`src/rtl/tag_array_icache_if.sv`:
```
// Lookup, refill-allocate and flush signal bundle between the I-cache
// pipeline (master) and the tag array (slave).
interface tag_array_icache_if #(
    parameter int unsigned TAG_WIDTH = 7,
    parameter int unsigned NUM_WAY   = 2,
    parameter int unsigned WAY_DEPTH = $clog2(NUM_WAY),
    parameter int unsigned NUM_SET   = 32,
    parameter int unsigned SET_DEPTH = $clog2(NUM_SET)
);
    logic                 r_req_valid_i;
    logic                 r_req_ready_o;
    logic [SET_DEPTH-1:0] r_req_setid_i;
    logic [TAG_WIDTH-1:0] r_req_tag_i;
    logic                 r_rsp_valid_o;
    logic                 cache_hit_o;
    logic [WAY_DEPTH-1:0] wayid_o;
    logic                 w_req_valid_i;
    logic [SET_DEPTH-1:0] w_req_setid_i;
    logic [TAG_WIDTH-1:0] w_req_tag_i;
    logic [WAY_DEPTH-1:0] w_victim_wayid_o;
    logic                 flush_i;
    logic                 flush_busy_o;

    modport master (
        output r_req_valid_i, r_req_setid_i, r_req_tag_i,
        output w_req_valid_i, w_req_setid_i, w_req_tag_i, flush_i,
        input  r_req_ready_o, r_rsp_valid_o, cache_hit_o, wayid_o,
        input  w_victim_wayid_o, flush_busy_o
    );

    modport slave (
        input  r_req_valid_i, r_req_setid_i, r_req_tag_i,
        input  w_req_valid_i, w_req_setid_i, w_req_tag_i, flush_i,
        output r_req_ready_o, r_rsp_valid_o, cache_hit_o, wayid_o,
        output w_victim_wayid_o, flush_busy_o
    );
endinterface

```
`src/rtl/tag_array_icache.sv`:
```
// I-cache tag/valid array: registered lookup, victim selection, set-by-set flush.
// Define ICACHE_TAG_PLRU_EN for tree pseudo-LRU replacement; default is round-robin.
module tag_array_icache #(
    parameter int unsigned TAG_WIDTH = 7,
    parameter int unsigned NUM_WAY   = 2,
    parameter int unsigned WAY_DEPTH = $clog2(NUM_WAY),
    parameter int unsigned NUM_SET   = 32,
    parameter int unsigned SET_DEPTH = $clog2(NUM_SET)
) (
    input  logic                 clk,
    input  logic                 rst,
    tag_array_icache_if.slave    bus
);

`ifdef ICACHE_TAG_PLRU_EN
    localparam int unsigned REPL_W = NUM_WAY - 1;
`else
    localparam int unsigned REPL_W = WAY_DEPTH;
`endif

    typedef enum logic {IDLE, FLUSH} state_t;

    state_t               state_q, state_d;
    logic [SET_DEPTH-1:0] cnt_q, cnt_d;

    logic [TAG_WIDTH-1:0] tag_q   [NUM_SET][NUM_WAY];
    logic [NUM_WAY-1:0]   valid_q [NUM_SET];
    logic [REPL_W-1:0]    repl_q  [NUM_SET];

    logic                 rsp_valid_q;
    logic                 hit_q;
    logic [WAY_DEPTH-1:0] way_q;

    logic                 idle_c;
    logic                 accept_c;
    logic                 refill_c;
    logic [NUM_WAY-1:0]   match_c;
    logic [WAY_DEPTH-1:0] hit_way_c;
    logic [NUM_WAY-1:0]   wvalid_c;
    logic                 all_valid_c;
    logic [WAY_DEPTH-1:0] inv_way_c;
    logic [WAY_DEPTH-1:0] victim_c;

`ifdef ICACHE_TAG_PLRU_EN
    // Walk the tree from the root; each node bit points toward the LRU half.
    function automatic logic [WAY_DEPTH-1:0] plru_leaf(input logic [REPL_W-1:0] bits);
        logic [NUM_WAY-1:0]   t;
        logic [WAY_DEPTH-1:0] node;
        logic [WAY_DEPTH-1:0] way;
        logic                 b;
        t    = {1'b0, bits};
        node = '0;
        way  = '0;
        for (int l = 0; l < int'(WAY_DEPTH); l++) begin
            b = t[node];
            way[WAY_DEPTH-1-l] = b;
            node = WAY_DEPTH'((32'(node) << 1) + 32'd1 + 32'(b));
        end
        return way;
    endfunction

    // Point every node on the path away from the accessed way (it becomes MRU).
    function automatic logic [REPL_W-1:0] plru_touch(input logic [REPL_W-1:0] bits,
                                                    input logic [WAY_DEPTH-1:0] way);
        logic [NUM_WAY-1:0]   t;
        logic [WAY_DEPTH-1:0] node;
        logic                 b;
        t    = {1'b0, bits};
        node = '0;
        for (int l = 0; l < int'(WAY_DEPTH); l++) begin
            b = way[WAY_DEPTH-1-l];
            t[node] = ~b;
            node = WAY_DEPTH'((32'(node) << 1) + 32'd1 + 32'(b));
        end
        return t[REPL_W-1:0];
    endfunction
`endif

    // Flush FSM state register
    always_ff @(posedge clk) begin
        if (rst) begin
            state_q <= IDLE;
            cnt_q   <= '0;
        end else begin
            state_q <= state_d;
            cnt_q   <= cnt_d;
        end
    end

    // Flush FSM next state and handshake decode
    always_comb begin
        state_d  = state_q;
        cnt_d    = cnt_q;
        idle_c   = 1'b0;
        accept_c = 1'b0;
        refill_c = 1'b0;
        case (state_q)
            IDLE: begin
                idle_c   = 1'b1;
                accept_c = bus.r_req_valid_i;
                refill_c = bus.w_req_valid_i && !bus.flush_i;
                if (bus.flush_i) begin
                    state_d = FLUSH;
                    cnt_d   = '0;
                end
            end
            FLUSH: begin
                cnt_d = SET_DEPTH'(cnt_q + 1'b1);
                if (cnt_q == SET_DEPTH'(NUM_SET - 1)) state_d = IDLE;
            end
            default: state_d = IDLE;
        endcase
    end

    // Tag compare; lowest matching way wins when duplicates exist
    always_comb begin
        match_c   = '0;
        hit_way_c = '0;
        for (int w = 0; w < int'(NUM_WAY); w++) begin
            match_c[w] = valid_q[bus.r_req_setid_i][w] &&
                         (tag_q[bus.r_req_setid_i][w] == bus.r_req_tag_i);
        end
        for (int w = int'(NUM_WAY) - 1; w >= 0; w--) begin
            if (match_c[w]) hit_way_c = WAY_DEPTH'(w);
        end
    end

    // Victim: lowest invalid way, else the replacement state's choice
    always_comb begin
        wvalid_c    = valid_q[bus.w_req_setid_i];
        all_valid_c = &wvalid_c;
        inv_way_c   = '0;
        for (int w = int'(NUM_WAY) - 1; w >= 0; w--) begin
            if (!wvalid_c[w]) inv_way_c = WAY_DEPTH'(w);
        end
`ifdef ICACHE_TAG_PLRU_EN
        victim_c = all_valid_c ? plru_leaf(repl_q[bus.w_req_setid_i]) : inv_way_c;
`else
        victim_c = all_valid_c ? repl_q[bus.w_req_setid_i] : inv_way_c;
`endif
    end

    // Valid bits, replacement state and registered lookup response
    always_ff @(posedge clk) begin
        if (rst) begin
            for (int s = 0; s < int'(NUM_SET); s++) begin
                valid_q[s] <= '0;
                repl_q[s]  <= '0;
            end
            rsp_valid_q <= 1'b0;
            hit_q       <= 1'b0;
            way_q       <= '0;
        end else begin
            rsp_valid_q <= accept_c;
            hit_q       <= accept_c && (|match_c);
            way_q       <= accept_c ? hit_way_c : '0;
`ifdef ICACHE_TAG_PLRU_EN
            if (accept_c && (|match_c))
                repl_q[bus.r_req_setid_i] <= plru_touch(repl_q[bus.r_req_setid_i], hit_way_c);
`endif
            // Refill update comes after the hit update so it wins on the same set
            if (refill_c) begin
                valid_q[bus.w_req_setid_i][victim_c] <= 1'b1;
`ifdef ICACHE_TAG_PLRU_EN
                repl_q[bus.w_req_setid_i] <= plru_touch(repl_q[bus.w_req_setid_i], victim_c);
`else
                if (all_valid_c)
                    repl_q[bus.w_req_setid_i] <= REPL_W'(repl_q[bus.w_req_setid_i] + 1'b1);
`endif
            end
            if (state_q == FLUSH) begin
                valid_q[cnt_q] <= '0;
                repl_q[cnt_q]  <= '0;
            end
        end
    end

    // Tag storage needs no reset; valid bits qualify it
    always_ff @(posedge clk) begin
        if (refill_c) tag_q[bus.w_req_setid_i][victim_c] <= bus.w_req_tag_i;
    end

    assign bus.r_req_ready_o    = idle_c;
    assign bus.r_rsp_valid_o    = rsp_valid_q;
    assign bus.cache_hit_o      = hit_q;
    assign bus.wayid_o          = way_q;
    assign bus.w_victim_wayid_o = victim_c;
    assign bus.flush_busy_o     = (state_q == FLUSH);

endmodule

```
`src/flat_wrapper.sv`:
```
// flat-port wrapper written by rule: the top's interface ports become plain ports
module tag_array_icache_flat 
#(
    parameter int unsigned TAG_WIDTH = 7,
    parameter int unsigned NUM_WAY   = 2,
    parameter int unsigned WAY_DEPTH = $clog2(NUM_WAY),
    parameter int unsigned NUM_SET   = 32,
    parameter int unsigned SET_DEPTH = $clog2(NUM_SET)
)
  (clk, rst, bus_r_req_valid_i, bus_r_req_setid_i, bus_r_req_tag_i, bus_w_req_valid_i, bus_w_req_setid_i, bus_w_req_tag_i, bus_flush_i, bus_r_req_ready_o, bus_r_rsp_valid_o, bus_cache_hit_o, bus_wayid_o, bus_w_victim_wayid_o, bus_flush_busy_o);
  tag_array_icache_if #(.TAG_WIDTH(TAG_WIDTH), .NUM_WAY(NUM_WAY), .WAY_DEPTH(WAY_DEPTH), .NUM_SET(NUM_SET), .SET_DEPTH(SET_DEPTH)) bus_i ();
  input  logic clk;
  input  logic rst;
  input wire logic [$bits(bus_i.r_req_valid_i)-1:0] bus_r_req_valid_i;
  input wire logic [$bits(bus_i.r_req_setid_i)-1:0] bus_r_req_setid_i;
  input wire logic [$bits(bus_i.r_req_tag_i)-1:0] bus_r_req_tag_i;
  input wire logic [$bits(bus_i.w_req_valid_i)-1:0] bus_w_req_valid_i;
  input wire logic [$bits(bus_i.w_req_setid_i)-1:0] bus_w_req_setid_i;
  input wire logic [$bits(bus_i.w_req_tag_i)-1:0] bus_w_req_tag_i;
  input wire logic [$bits(bus_i.flush_i)-1:0] bus_flush_i;
  output wire logic [$bits(bus_i.r_req_ready_o)-1:0] bus_r_req_ready_o;
  output wire logic [$bits(bus_i.r_rsp_valid_o)-1:0] bus_r_rsp_valid_o;
  output wire logic [$bits(bus_i.cache_hit_o)-1:0] bus_cache_hit_o;
  output wire logic [$bits(bus_i.wayid_o)-1:0] bus_wayid_o;
  output wire logic [$bits(bus_i.w_victim_wayid_o)-1:0] bus_w_victim_wayid_o;
  output wire logic [$bits(bus_i.flush_busy_o)-1:0] bus_flush_busy_o;
  assign bus_i.r_req_valid_i = bus_r_req_valid_i;
  assign bus_i.r_req_setid_i = bus_r_req_setid_i;
  assign bus_i.r_req_tag_i = bus_r_req_tag_i;
  assign bus_i.w_req_valid_i = bus_w_req_valid_i;
  assign bus_i.w_req_setid_i = bus_w_req_setid_i;
  assign bus_i.w_req_tag_i = bus_w_req_tag_i;
  assign bus_i.flush_i = bus_flush_i;
  assign bus_r_req_ready_o = bus_i.r_req_ready_o;
  assign bus_r_rsp_valid_o = bus_i.r_rsp_valid_o;
  assign bus_cache_hit_o = bus_i.cache_hit_o;
  assign bus_wayid_o = bus_i.wayid_o;
  assign bus_w_victim_wayid_o = bus_i.w_victim_wayid_o;
  assign bus_flush_busy_o = bus_i.flush_busy_o;
  tag_array_icache #(.TAG_WIDTH(TAG_WIDTH), .NUM_WAY(NUM_WAY), .WAY_DEPTH(WAY_DEPTH), .NUM_SET(NUM_SET), .SET_DEPTH(SET_DEPTH)) u_core (.clk(clk), .rst(rst), .bus(bus_i));
endmodule
```
`config.mk`:
```
export PLATFORM = ihp-sg13g2
export DESIGN_NAME = tag_array_icache_flat
export DESIGN_NICKNAME = d
export VERILOG_FILES = /design/src/rtl/tag_array_icache_if.sv /design/src/rtl/tag_array_icache.sv /design/src/flat_wrapper.sv
export SDC_FILE = /design/constraint.sdc
export NUM_CORES = 1
export LEC_CHECK = 0
export BUFFER_PORTS_ARGS = -buffer_cell sg13g2_buf_4
export CAP_MARGIN = 25
export CELL_PAD_IN_SITES_DETAIL_PLACEMENT = 1
export CELL_PAD_IN_SITES_GLOBAL_PLACEMENT = 1
export CORE_MARGIN = 18
export CORE_UTILIZATION = 40
export DETAILED_ROUTE_END_ITERATION = 16
export PLACE_DENSITY_LB_ADDON = 0.1
export SYNTH_ARGS = -nofsm -noshare
export SYNTH_HDL_FRONTEND = slang
export SYNTH_SLANG_ARGS = --single-unit
```
`constraint.sdc`:
```
create_clock -name clk -period 4.1 [get_ports clk]
set_input_delay 0.205 -clock clk [delete_from_list [all_inputs] [get_ports clk]]
set_output_delay 0.205 -clock clk [all_outputs]
set_load 0.01 [all_outputs]
```
* Yosys cells after proc, flatten, opt, wreduce, memory -nomap -nowiden *
Memories as Yosys holds them, arrays and structs flattened.
Index checks and enable logic that the tools add are counted.

word-level totals
  input bits = 29
  output and inout bits = 6
  word-level logic and storage cells = 76
  register bits = 9
  memories = 3
  bits in writable memories = 544

memories
  memory          words  bits a word  read ports  clocked after Yosys merged registers in  write ports  RTL line                RTL
  u_core.tag_q    32     14           1           0                                        1            tag_array_icache.sv:26  logic [TAG_WIDTH-1:0] tag_q [NUM_SET][NUM_WAY];
  u_core.valid_q  32     2            2           0                                        32           tag_array_icache.sv:27  logic [NUM_WAY-1:0] valid_q [NUM_SET];
  u_core.repl_q   32     1            1           0                                        32           tag_array_icache.sv:28  logic [REPL_W-1:0] repl_q [NUM_SET];

cells by class
  $add $sub $neg = 2
  bitwise gates (word level) = 3
  reductions and logical operators = 14
  multiplexer cells = 41
  $lt $le $gt $ge = 4
  eq/ne operators = 4

operators by type and width
  kind                   number
  $mux W1                25
  $mux W5                5
  $eq A7 B7 Y1           2
  $mux W14               1
  $mux W2                5
  $pmux W5 S2            1
  $demux W7 S1           1
  $mux W7                1
  $logic_and A1 B1 Y1    6
  $reduce_or A2 Y1       3
  $add A5 B1 Y5 const B  1
  $eq A5 B5 Y1 const B   1
  $reduce_or A3 Y1       1
  $ge A2 B2 Y1 const B   1
  $lt A1 B2 Y1 const B   1
  $lt A2 B1 Y1 const B   1
  $ne A2 B2 Y1 const B   1
  $not A1 Y1             2
  $not A1 Y2             1
  $pmux W1 S2            1
  $reduce_and A2 Y1      1
  $reduce_or A1 Y1       2
  $add A1 B1 Y1 const B  1
  $demux W1 S1           1
  other kinds (2)        2

* Longest topological paths before layout *
Gate-level depths: netlist of the first run.
An unclocked memory read counts as a cell.

  word-level depth = 12
  gate-level depth with buffers = 14
  gate-level depth less buffers = 8

* Worst setup path before layout of the first run *
OpenSTA, ideal clock, no wires.

  path kind = in2reg
  start point = in bus_w_req_setid_i[0]
  end point = mem u_core.tag_q[13][10] (netlist name)
  stages = 13
  arrival time = 1.678 ns
  setup slack = 2.300 ns
  data required time = 3.978 ns
  cell sequence = buf_16 buf_8 mux4_1 a22oi_1 and4_1 buf_1 a21oi_2 or2_1 buf_4 buf_4 nor3_1 buf_4 mux2_1

on the way
  cells in the longest elaborated chain, start to end = 10
  elaborated cells on any way between the ends = 13
  classes of those cells = order compare (2); mux (6); bitwise (1); reduce/logical (2); memory (2)

ends and longest elaborated chain
  what                                                                RTL line                 RTL
  start: declaration                                                  flat_wrapper.sv:18       input wire logic [$bits(bus_i.w_req_setid_i)-1:0] bus_w_req_setid_i;
  $mem_v2 Z32 W2                                                      --
  $mux W1 (2 in series)                                               tag_array_icache.sv:134  if (!wvalid_c[w]) inv_way_c = WAY_DEPTH'(w);
  $mux W1 (*)                                                         tag_array_icache.sv:139  victim_c = all_valid_c ? repl_q[bus.w_req_setid_i] : inv_way_c;
  net bus_w_victim_wayid_o                                            flat_wrapper.sv:25       output wire logic [$bits(bus_i.w_victim_wayid_o)-1:0] bus_w_victim_wayid_o;
  $not A1 Y2 (not written as such) (*)                                tag_array_icache.sv:180  if (refill_c) tag_q[bus.w_req_setid_i][victim_c] <= bus.w_req_tag_i;
  $ge A2 B2 Y1 (not written as such) or $lt A2 B1 Y1 (tied branches)  tag_array_icache.sv:180
  $logic_and A1 B1 Y1 (not written as such)                           tag_array_icache.sv:180
  $mux W7 (not written as such)                                       tag_array_icache.sv:180
  $demux W7 S1 (*)                                                    tag_array_icache.sv:180
  $mux W14 (not written as such) (*)                                  tag_array_icache.sv:180
  end: declaration                                                    tag_array_icache.sv:26

The timed path passes the listed nets; every way through them passes the cells marked *.

* Worst setup path in the final report of the first run *
  start point = in bus_w_req_setid_i[0]
  end point = mem u_core.tag_q[9][4] (netlist name)

on the way
  cells in the longest elaborated chain, start to end = 10
  elaborated cells on any way between the ends = 13
  classes of those cells = order compare (2); mux (6); bitwise (1); reduce/logical (2); memory (2)

ends and longest elaborated chain
  what                                                                RTL line
  $mem_v2 Z32 W2                                                      --
  $mux W1 (2 in series)                                               tag_array_icache.sv:134
  $mux W1                                                             tag_array_icache.sv:139
  $not A1 Y2 (not written as such)                                    tag_array_icache.sv:180
  $ge A2 B2 Y1 (not written as such) or $lt A2 B1 Y1 (tied branches)  tag_array_icache.sv:180
  $logic_and A1 B1 Y1 (not written as such)                           tag_array_icache.sv:180
  $mux W7 (not written as such)                                       tag_array_icache.sv:180
  $demux W7 S1                                                        tag_array_icache.sv:180
  $mux W14 (not written as such)                                      tag_array_icache.sv:180

Parallel ways exist; a longest one is shown, timed or not.

==> metrics.csv, run 1 <==
stage,metric,value,unit
routing,DR iter-0 viols,844,
final_layout,fin nets,2807,
clocking,htree depth,4,
final_layout,# diodes,0,
die,n_taps,0,
yosys,Ys Warns,1,
grt,vias in the first global route,19500,
worst_setup_path,start of the worst register-to-register path,u_core.bus.flush_busy_o$_SDFF_PP0_,
final_layout,final instance area,58700,um^2
yosys,XOR/XNOR Fraction of Synth Area,0.371,%
grt,first-pass GRT wire length,167,mm
worst_setup_path,crit-path max cell delay,0.52,ns
yosys,mux share of post-synthesis cell area,29.5,%
worst_setup_path,Critical Path RT,4.33,ns
clocking,CTS clock-pin slew for the worst setup and hold paths,0.03,ns
final_layout,share of cells above drive strength 1,5.88,%
final_layout,final core utilization,46.4,%
timing,Setup Skew,0.0197,ns
min_path,Hold Crit Class,primary input to flop,
timing,Slew headroom,67.3,%
timing,FMAX,0.361,GHz
die,Initial Util,40.2,%
pwr,clock group share of total power,38.0,%
yosys,dominant combinational cell family by area after synthesis,multiplexers,
grt,total gr overflow,0,
timing,Final Hold Vio Count,0,
timing,"Period Utilization, post-route",67.6,%
timing,pins over their fanout limit,1,
pwr,Switching Fraction,16.3,%
worst_setup_path,crit end category,flop,
yosys,Syn Inst Count,2138,
yosys,Synth Area per Inst,23.8,um^2
yosys,Compound-Gate Fraction of Synth Area,3.42,%
min_path,hold endpoint,u_core.cnt_q[3]$_SDFFE_PP0P_,
clocking,"Setup Fix Bufs, Post-CTS",0,
routing,WL/cell,41.5,um
timing,RSZ-0062 raised after global routing,no,
yosys,Post-synth top flop,dfrbpq_1,
clocking,CTS Sinks,553,
pwr,power density cells,235,nW/um^2
clocking,Max clock buf depth,3,
final_layout,layout overhead on the synthesized area,15.2,%
routing,via count,17600,
worst_setup_path,CP Max Fanout,8,
yosys,post-synthesis sequential area ratio,53.2,%
worst_setup_path,kind of critical path,primary input to flop,
place,DP Worst Slack,0.961,ns
routing,Via-to-Cell Ratio,6.32,
worst_setup_path,cells on worst reg2reg path,7,
timing,minimum clock period,2.77,ns
die,std cell rows,94,
yosys,Yosys reg bits,553,
min_path,hold path depth,4,
clocking,CTS tree,done,
grt,Total GRT Usage,9.76,%
worst_setup_path,FF-to-FF End,u_core.tag_q[23][11]$_DFFE_PP_,
clocking,Root Buffer,buf_16,
min_path,Hold Path Origin,bus_flush_i,
outcome,failing checks,fanout limit,
die,die span in y,393,um
outcome,status,"complete, but fails checks",
yosys,Yosys cell types,38,
die,io pins,35,
grt,initial antenna violation count,0,
die,die area,154000,um^2
final_layout,most frequent cells in the layout,"dfrbpq_1 (553), tiehi (553), mux2_1 (543)",
place,Placement Cell Area,54100,um^2
routing,"wirelength, routed",116,mm
timing,actual slew at the worst max-slew pin,0.821,ns
place,Post-DP HPWL,88.4,mm
grt,largest net degree at the start of global routing,17,
yosys,Synth top area share,53.2,%
job,max_cap viols,0,
routing,ANT nets after route,0,
pwr,Int Pwr,11.5,mW
pwr,Peak VDD IR,0.00266,V
routing,DRC,0,
worst_setup_path,R2R setup slack,1.50,ns
place,PortBufs,34,
timing,worst setup margin,1.33,ns
pwr,total power,13.8,mW
place,gpl congestion,0.463,
timing,final setup fails,0,
clocking,"Clk Latency, worst-skew pair",0.35,ns
pwr,sequential share of power,56.2,%
clocking,CTS buffer count,87,
yosys,post-synthesis simple-gate area fraction,7.68,%
timing,TNS Setup,0,ns
pwr,leakage power,4400,nW
worst_setup_path,CP max stage cell,a221oi_1,
timing,Slew Limit Fails,0,
worst_setup_path,crit path DAT,3.00,ns
die,core area,127000,um^2
routing,Pre-antenna DRT Iters,7,
worst_setup_path,"critical path, cell by cell",buf_4 -> buf_1 -> buf_2 -> mux4_1 -> a22oi_1 -> nand4_1 -> a221oi_1 -> and2_1 -> nand2_1 -> mux2_1,
yosys,Synth Cell Area,50900,um^2
yosys,synth top area cells,"dfrbpq_1 (53%), mux2_1 (19%), mux4_1 (10%)",
pwr,sw power,2.25,mW
yosys,post-synth top area cell,dfrbpq_1,
worst_setup_path,crit start category,primary input,
pwr,combinational power share,5.9,%
die,Die Wd,393,um
==> synth_stat cells, drive strengths merged, types with 3 or more instances <==
master / number
nor4: 19
inv: 24
nand3b: 4
mux2: 543
or2: 7
buf: 249
a21oi: 100
xnor2: 9
xor2: 4
and4: 3
or3: 3
nor3: 35
o21ai: 35
a21o: 3
and2: 29
a221oi: 23
mux4: 135
nand2: 100
dfrbpq: 553
and3: 7
nand4: 5
nand2b: 23
a22oi: 13
nor2b: 112
nor2: 79
nand3: 18
==> final cells by class <==
class                      instances  area [um^2]
inverter                          24          134
fill                            7738        67900
clock buffer                      98         4450
clock inverter                     1         5.44
tie                              553         4010
timing repair buffer             248         2140
multi-input combinational       1311        20800
sequential                       553        27100
==> worst max-delay path by stage <==
stage / startpoint / to / slack (ns) / cells past startpoint
after global placement: bus_w_req_setid_i[0] / u_core.tag_q[9][3]$_DFFE_PP_ / 0.94 / 10
after detailed placement: bus_w_req_setid_i[0] / u_core.tag_q[9][4]$_DFFE_PP_ / 0.96 / 10
final: bus_w_req_setid_i[0] / u_core.tag_q[9][4]$_DFFE_PP_ / 1.33 / 10
after CTS: bus_w_req_setid_i[0] / u_core.tag_q[9][4]$_DFFE_PP_ / 1.38 / 10
after floorplan: bus_w_req_setid_i[0] / u_core.tag_q[13][10]$_DFFE_PP_ / 2.30 / 13
after global routing: bus_w_req_setid_i[0] / u_core.valid_q[28][1]$_SDFFCE_PN0P_ / 1.22 / 10
==> power groups by stage <==
stage	Sequential (mW)	Clock, mW	Combinational (mW)
finish	7.73	5.23	0.806
global route	7.75	5.47	0.876
CTS	7.73	5.27	0.798
detailed placement	7.79	0	0.790
global placement	7.78	0	0.783
floorplan	7.76	0	0.614
==> logic make-up (layout without fill, tap and decap cells) <==
family,after synthesis,in the layout
xor gates and xnor gates,13,13
DFF,553,553
AOI/OAI and AO/OA,174,174
muxes,678,678
buffers and inverters,273,371
and+or+nand+nor,446,446
other,1,553
==> metrics by stage <==
step,std cells,hold slack [ns]
CTS,2782,0.00367
global placement,2681,0.288
floorplan,2690,0.271
global route,2788,0.0693
finish,2788,0.124
detailed placement,2681,0.293
==> critical path, delay by kind of cell <==
family / cells / cell delay (ns)
buf+inv: 3 / 0.57
compound gates: 2 / 0.62
simple gates: 3 / 1.08
mux: 2 / 0.51
==> state kept, by name (all words and copies together), names as in the netlist <==
signal                    count
u_core.tag_q                448
u_core.valid_q               64
u_core.repl_q                32
u_core.cnt_q                  5
u_core.bus.cache_hit_o        1
u_core.bus.flush_busy_o       1
u_core.bus.r_rsp_valid_o      1
u_core.bus.wayid_o            1
==> repair_timing <==
action	CTS	global route
endpoints found under the setup margin	0	0
hold endpoints to repair	9	21
gates resized for setup	0	0
hold buffers	2	6
==> metal layers <==
layer | global-route usage [%] | wire length [um] | vias up
Metal1 | - | - | 8961
Metal2 | 23.3 | 60900 | 8472
Metal3 | 16.3 | 53300 | 184
Metal5 | 0 | 81 | -
Metal4 | 0.0490 | 1350 | 5
Power figures use the tool's default switching activity.
==> inputs of run 2 (changes only) <==
==> constraint.sdc (replaced) <==
create_clock -name clk -period 2.79 [get_ports clk]
set_input_delay 0.1395 -clock clk [delete_from_list [all_inputs] [get_ports clk]]
set_output_delay 0.1395 -clock clk [all_outputs]
set_load 0.01 [all_outputs]
==> run 2 against run 1 <==
  * The run still ends with fanout limit unresolved
  * Die area unchanged
  * Flip-flop and latch count did not move
  * Setup slack lost 0.97 ns
  * Register-to-register slack got worse by 1.0 ns
  * Sequential power rose by 47%
  * Count of clock-buffer cells in the layout stayed put
  * Clock power is 47% higher
  * Global-route usage fell by 0.082 points
  * Core utilization up 0.41 points
  * Cell count up 2.0%
  * Non-clock buffer count is 55 higher
==> metrics.csv, run 2 (synthesis results as in run 1) <==
stage,metric,value,unit,change
grt,total gr overflow,0,,unchanged
job,max_cap viols,0,,unchanged
worst_setup_path,crit-path max cell delay,0.45,ns,was 0.52 ns
worst_setup_path,kind of critical path,primary input to flop,,unchanged
final_layout,share of cells above drive strength 1,7.14,%,was 5.88%
final_layout,Biggest register,u_core.tag_q,,unchanged
worst_setup_path,Critical Path RT,3.00,ns,was 4.33 ns
final_layout,top flop regs,"u_core.tag_q (448), u_core.valid_q (64), u_core.repl_q (32)",,unchanged
timing,actual slew at the worst max-slew pin,0.592,ns,was 0.821 ns
clocking,"Setup Fix Bufs, Post-CTS",0,,unchanged
pwr,leakage power,4370,nW,was 4400 nW
routing,DR iter-0 viols,838,,was 844
min_path,Hold Crit Class,primary input to flop,,unchanged
clocking,htree depth,4,,unchanged
die,std cell rows,94,,unchanged
pwr,combinational power share,5.9,%,about the same
place,PortBufs,34,,unchanged
timing,Setup Skew,0.0133,ns,was 0.0197 ns
die,n_taps,0,,unchanged
worst_setup_path,most frequent CP cell,mux2_1,,
routing,Routed Metal4 length,1.74,mm,was 1.35 mm
pwr,sw power,3.29,mW,was 2.25 mW
clocking,CTS-repair resized insts,0,,unchanged
clocking,CTS clock-pin slew for the worst setup and hold paths,0.02,ns,was 0.03 ns
worst_setup_path,CP Max Fanout,8,,unchanged
die,die span in y,393,um,unchanged
final_layout,most frequent cells in the layout,"dfrbpq_1 (553), tiehi (553), mux2_1 (543)",,unchanged
timing,RSZ-0062 raised after global routing,no,,unchanged
place,DP Worst Slack,0.310,ns,was 0.961 ns
routing,WL/cell,40.6,um,was 41.5 um
final_layout,layout overhead on the synthesized area,16.3,%,was 15.2%
worst_setup_path,crit path DAT,2.65,ns,was 3.00 ns
routing,via count,17700,,"was 17,600"
timing,FMAX,0.411,GHz,
clocking,CTS buffer count,87,,unchanged
routing,ANT nets after route,0,,unchanged
grt,initial antenna violation count,1,,was 0
worst_setup_path,"critical path, cell by cell",dlygate4sd3_1 -> buf_4 -> buf_1 -> nand2b_1 -> mux2_1 -> nand3_1 -> nor2_1 -> and2_1 -> mux2_1,,was buf_4 -> buf_1 -> buf_2 -> mux4_1 -> a22oi_1 -> nand4_1 -> a221oi_1 -> and2_1 -> nand2_1 -> mux2_1
grt,vias in the first global route,19600,,"was 19,500"
timing,TNS Setup,0,ns,unchanged
grt,Total GRT Usage,9.68,%,was 9.76%
place,gpl congestion,0.450,,was 0.463
grt,largest net degree at the start of global routing,17,,unchanged
worst_setup_path,cells on worst reg2reg path,7,,unchanged
timing,final setup fails,0,,unchanged
worst_setup_path,crit start category,primary input,,unchanged
routing,DR WL Metal3,52.8,mm,was 53.3 mm
final_layout,max reg flops,448,,unchanged
worst_setup_path,start of the worst register-to-register path,u_core.bus.flush_busy_o$_SDFF_PP0_,,unchanged
worst_setup_path,CP max stage cell,and2_1,,was a221oi_1
die,die area,154000,um^2,unchanged
grt,first-pass GRT wire length,166,mm,was 167 mm
timing,minimum clock period,2.43,ns,
pwr,Switching Fraction,16.2,%,was 16.3%
pwr,power density cells,342,nW/um^2,was 235 nW/um^2
min_path,Hold Path Origin,bus_w_req_tag_i[4],,was bus_flush_i
clocking,# hold bufs at CTS,5,,was 2
timing,Slew headroom,76.4,%,was 67.3%
die,Die Wd,393,um,unchanged
pwr,clock group share of total power,37.9,%,was 38.0%
min_path,hold endpoint,u_core.tag_q[20][11]$_DFFE_PP_,,was u_core.cnt_q[3]$_SDFFE_PP0P_
outcome,status,"complete, but fails checks",,unchanged
pwr,sequential share of power,56.2,%,about the same
routing,"wirelength, routed",115,mm,was 116 mm
place,Post-DP HPWL,89.0,mm,was 88.4 mm
clocking,Max clock buf depth,3,,unchanged
worst_setup_path,crit end category,flop,,unchanged
min_path,hold path depth,2,,was 4
clocking,"Clk Latency, worst-skew pair",0.34,ns,was 0.35 ns
final_layout,# diodes,0,,unchanged
routing,Via-to-Cell Ratio,6.22,,was 6.32
worst_setup_path,FF-to-FF End,u_core.tag_q[28][10]$_DFFE_PP_,,was u_core.tag_q[23][11]$_DFFE_PP_
routing,routed length on Metal2,60.8,mm,was 60.9 mm
final_layout,fin nets,2862,,"was 2,807"
pwr,Int Pwr,16.9,mW,was 11.5 mW
pwr,Peak VDD IR,0.00598,V,was 0.00266 V
die,core area,127000,um^2,unchanged
routing,Pre-antenna DRT Iters,4,,was 7
timing,"Period Utilization, post-route",87.2,%,
outcome,failing checks,fanout limit,,unchanged
die,io pins,35,,unchanged
timing,Slew Limit Fails,0,,unchanged
worst_setup_path,R2R setup slack,0.46,ns,was 1.50 ns
routing,DRC,0,,unchanged
clocking,Root Buffer,buf_16,,unchanged
die,Initial Util,40.2,%,unchanged
clocking,CTS Sinks,553,,unchanged
timing,worst setup margin,0.356,ns,was 1.33 ns
clocking,CTS tree,done,,unchanged
timing,pins over their fanout limit,1,,unchanged
timing,Final Hold Vio Count,0,,unchanged
[run 2: cell types whose count changed in the layout (fill, tap and decap cells not counted)]
cell           before  now
buf_2               9   40
buf_1             197  216
buf_4              34   38
buf_8               0    4
dlygate4sd3_1       8    5
[run 2: worst max path at each step]
stage | from | endpoint | slack, ns
2_1_floorplan | bus_w_req_setid_i[0] | u_core.tag_q[13][10]$_DFFE_PP_ | 1.06
3_3_place_gp | bus_w_req_setid_i[0] | u_core.tag_q[28][12]$_DFFE_PP_ | 0.34
3_5_place_dp | bus_w_req_setid_i[0] | u_core.tag_q[15][10]$_DFFE_PP_ | 0.31
4_1_cts | rst | u_core.tag_q[28][11]$_DFFE_PP_ | 0.38
5_1_grt | rst | u_core.tag_q[28][10]$_DFFE_PP_ | 0.24
6_report | rst | u_core.tag_q[28][10]$_DFFE_PP_ | 0.36
[run 2: metal layers]
metal	track usage, %	part of all wire [%]	vias to the layer above
Metal2	23.2	53	8463
Metal4	0.0381	1.5	2
Metal5	0	0.016	-
Metal1	-	-	9059
Metal3	16.1	46	167
[run 2: critical path, delay by kind of cell]
family,cells,cell delay [ns]
buffers and inverters,3,0.57
multiplexers,2,0.55
AND/OR/NAND/NOR,4,1.37
[run 2: layout make-up]
type | instances | area [um^2]
Sequential cell | 553 | 27100
Inverter | 24 | 134
Clock inverter | 1 | 5.44
Timing Repair Buffer | 303 | 2660
Multi-Input combinational cell | 1311 | 20800
Fill cell | 7743 | 67400
Tie cell | 553 | 4010
Clock buffer | 98 | 4450
[run 2: stage by stage]
stage	utilization (%)	instance area, um^2	hold slack, ns	std cells	power (mW)
CTS	46.8	59200	0.00752	2843	20.3
global placement	43.2	54700	0.293	2739	12.6
detailed placement	43.2	54700	0.293	2739	12.6
finish	46.8	59200	0.0568	2843	20.2
global route	46.8	59200	0.00224	2843	20.7
floorplan	-	54900	0.245	2690	12.3
[run 2: power by group through the flow]
| stage | Sequential [mW] | Clock (mW) | Combinational, mW |
|---|---|---|---|
| after floorplan | 11.4 | 0 | 0.902 |
| after global routing | 11.4 | 8.01 | 1.29 |
| after detailed placement | 11.5 | 0 | 1.17 |
| final | 11.4 | 7.67 | 1.19 |
| after global placement | 11.4 | 0 | 1.16 |
| after CTS | 11.4 | 7.72 | 1.19 |
==> inputs of run 3 (changes only) <==
--- a/config.mk
+++ b/config.mk
@@ -12,7 +12,7 @@
 export CORE_MARGIN = 18
 export CORE_UTILIZATION = 40
 export DETAILED_ROUTE_END_ITERATION = 16
-export PLACE_DENSITY_LB_ADDON = 0.1
+export PLACE_DENSITY = 0.64
 export SYNTH_ARGS = -nofsm -noshare
 export SYNTH_HDL_FRONTEND = slang
 export SYNTH_SLANG_ARGS = --single-unit
==> run 3 against run 2 <==
  * The run still ends with fanout limit unresolved
  * Die area did not move
  * Cell count fell by 0.63%
  * First-iteration DRC count fell by 3.5%
  * Flip-flop and latch count did not move
  * Wire length fell by 1.4%
  * Clock skew rose by 0.020 ns
  * Total power fell by 0.21%
  * Sequential share of layout area rose by 0.15 points
  * Core utilization fell by 0.15 points
  * Sequential power barely moved
  * Setup slack improved by 0.027 ns
  * Hold slack improved by 0.0070 ns
  * Largest cell class unchanged
  * Largest power group unchanged
==> metrics.csv, run 3 (synthesis results as in run 1) <==
stage,metric,value,unit,change
worst_setup_path,crit end category,flop,,unchanged
timing,FMAX,0.415,GHz,was 0.411 GHz
clocking,CTS-repair resized insts,0,,unchanged
die,n_taps,0,,unchanged
place,placed cell count,2719,,"was 2,739"
timing,TNS Setup,0,ns,unchanged
clocking,Max clock buf depth,3,,unchanged
pwr,power density cells,342,nW/um^2,about the same
place,Post-DP HPWL,88.2,mm,was 89.0 mm
timing,WHS,0.0638,ns,was 0.0568 ns
final_layout,fin nets,2844,,"was 2,862"
grt,Total GRT Usage,9.64,%,was 9.68%
clocking,htree depth,4,,unchanged
timing,actual slew at the worst max-slew pin,0.574,ns,was 0.592 ns
pwr,leakage power,4360,nW,was 4370 nW
timing,final setup fails,0,,unchanged
min_path,Hold Crit Class,primary input to flop,,unchanged
die,die span in y,393,um,unchanged
clocking,"Setup Fix Bufs, Post-CTS",0,,unchanged
job,max_cap viols,0,,unchanged
outcome,status,"complete, but fails checks",,unchanged
timing,Slew headroom,77.1,%,was 76.4%
min_path,hold endpoint,u_core.cnt_q[4]$_SDFFE_PP0P_,,was u_core.tag_q[20][11]$_DFFE_PP_
worst_setup_path,cells on worst reg2reg path,7,,unchanged
worst_setup_path,FF-to-FF End,u_core.tag_q[1][1]$_DFFE_PP_,,was u_core.tag_q[28][10]$_DFFE_PP_
routing,via count,17900,,"was 17,700"
final_layout,top flop regs,"u_core.tag_q (448), u_core.valid_q (64), u_core.repl_q (32)",,unchanged
routing,Pre-antenna DRT Iters,5,,was 4
clocking,CTS tree,done,,unchanged
grt,initial antenna violation count,1,,unchanged
worst_setup_path,start of the worst register-to-register path,u_core.valid_q[19][1]$_SDFFCE_PN0P_,,was u_core.bus.flush_busy_o$_SDFF_PP0_
clocking,CTS clock-pin slew for the worst setup and hold paths,0.02,ns,about the same
routing,DR iter-0 viols,809,,was 838
worst_setup_path,kind of critical path,flop to flop,,was primary input to flop
worst_setup_path,crit path DAT,2.64,ns,was 2.65 ns
die,Initial Util,40.2,%,unchanged
min_path,Hold Path Origin,bus_flush_i,,was bus_w_req_tag_i[4]
min_path,hold path depth,4,,was 2
die,std cell rows,94,,unchanged
final_layout,Biggest register,u_core.tag_q,,unchanged
clocking,CTS Sinks,553,,unchanged
die,core area,127000,um^2,unchanged
grt,largest net degree at the start of global routing,17,,unchanged
clocking,CTS buffer count,87,,unchanged
worst_setup_path,R2R setup slack,0.38,ns,was 0.46 ns
worst_setup_path,CP Max Fanout,8,,unchanged
place,gpl congestion,0.463,,was 0.450
final_layout,Post-Layout Cell Count,2825,,"was 2,843"
routing,Via-to-Cell Ratio,6.35,,was 6.22
timing,minimum clock period,2.41,ns,was 2.43 ns
routing,WL/cell,40.3,um,was 40.6 um
final_layout,final core utilization,46.6,%,was 46.8%
routing,ANT nets after route,0,,unchanged
final_layout,share of cells above drive strength 1,6.76,%,was 7.14%
final_layout,# diodes,0,,unchanged
timing,pins over their fanout limit,1,,unchanged
die,io pins,35,,unchanged
final_layout,layout overhead on the synthesized area,15.9,%,was 16.3%
place,DP Worst Slack,0.145,ns,was 0.310 ns
timing,worst setup margin,0.383,ns,was 0.356 ns
die,Die Wd,393,um,unchanged
worst_setup_path,crit start category,flop,,was primary input
worst_setup_path,Critical Path RT,3.02,ns,was 3.00 ns
grt,first-pass GRT wire length,167,mm,was 166 mm
grt,total gr overflow,0,,unchanged
timing,RSZ-0062 raised after global routing,no,,unchanged
pwr,Peak VDD IR,0.0131,V,was 0.00598 V
routing,"wirelength, routed",114,mm,was 115 mm
final_layout,max reg flops,448,,unchanged
die,die area,154000,um^2,unchanged
timing,Final Hold Vio Count,0,,unchanged
place,PortBufs,34,,unchanged
timing,Setup Skew,0.0334,ns,was 0.0133 ns
timing,"Period Utilization, post-route",86.3,%,was 87.2%
clocking,Root Buffer,buf_16,,unchanged
outcome,failing checks,fanout limit,,unchanged
grt,vias in the first global route,19900,,"was 19,600"
routing,DRC,0,,unchanged
timing,Slew Limit Fails,0,,unchanged
final_layout,most frequent cells in the layout,"dfrbpq_1 (553), tiehi (553), mux2_1 (543)",,unchanged
clocking,"Clk Latency, worst-skew pair",0.35,ns,was 0.34 ns
-- run 3: cell types whose count changed in the layout (fill, tap and decap cells not counted) --
| cell | before | now |
|---|---|---|
| buf_1 | 216 | 208 |
| buf_2 | 40 | 34 |
| buf_4 | 38 | 35 |
| buf_8 | 4 | 1 |
| dlygate4sd3_1 | 5 | 7 |
-- run 3: layout make-up --
cell class              count  area (um^2)
clock inverters             1         5.44
inverters                  24          134
fillers                  7774        67600
flip-flops and latches    553        27100
clock buffers              98         4450
repair buffers            285         2460
multi-input cells        1311        20800
tie cells                 553         4010
-- run 3: timing repair --
| item | in CTS | in global routing |
|---|---|---|
| hold buffers | 7 | 0 |
| endpoints found under the hold margin | 27 | 0 |
| setup endpoints to repair | 0 | 0 |
-- run 3: worst max-delay path, cell delays in order, from the launching register on --
cell and delay [ns]:
dfrbpq_1 0.21, mux4_1 0.21, a22oi_1 0.14, nand4_1 0.27
a221oi_1 0.54, and2_1 0.34, nand2_1 0.35, mux2_1 0.21
-- run 3: layer usage --
metal | vias up | GRT usage, % | wire [um] | part of all wire (%)
Metal2 | 8612 | 23.2 | 59500 | 52
Metal3 | 270 | 15.9 | 51600 | 45
Metal4 | 3 | 0.218 | 2640 | 2.3
Metal5 | - | 0 | 33 | 0.029
Metal1 | 9063 | - | - | -
-- run 3: worst max path at each step --
stage / startpoint / to / slack (ns) / cells past startpoint
6_report: u_core.valid_q[19][1]$_SDFFCE_PN0P_ / u_core.tag_q[1][1]$_DFFE_PP_ / 0.38 / 7
5_1_grt: u_core.valid_q[19][1]$_SDFFCE_PN0P_ / u_core.valid_q[15][1]$_SDFFCE_PN0P_ / 0.20 / 7
4_1_cts: u_core.valid_q[19][1]$_SDFFCE_PN0P_ / u_core.tag_q[1][0]$_DFFE_PP_ / 0.44 / 7
3_5_place_dp: bus_w_req_setid_i[0] / u_core.tag_q[1][5]$_DFFE_PP_ / 0.14 / 9
3_3_place_gp: bus_w_req_setid_i[4] / u_core.tag_q[9][5]$_DFFE_PP_ / 0.23 / 10
2_1_floorplan: bus_w_req_setid_i[0] / u_core.tag_q[13][10]$_DFFE_PP_ / 1.06 / 13
-- run 3: where the power goes --
part	total, mW	switching (mW)	internal [mW]
clock	7.62	2.52	5.10
combinational	1.19	0.597	0.594
sequential	11.4	0.130	11.2
-- run 3: stage by stage --
step	total power, mW	instance area, um^2
floorplan	12.3	54900
global placement	12.6	54400
detailed placement	12.6	54400
CTS	20.2	59000
global route	20.7	59000
finish	20.2	59000
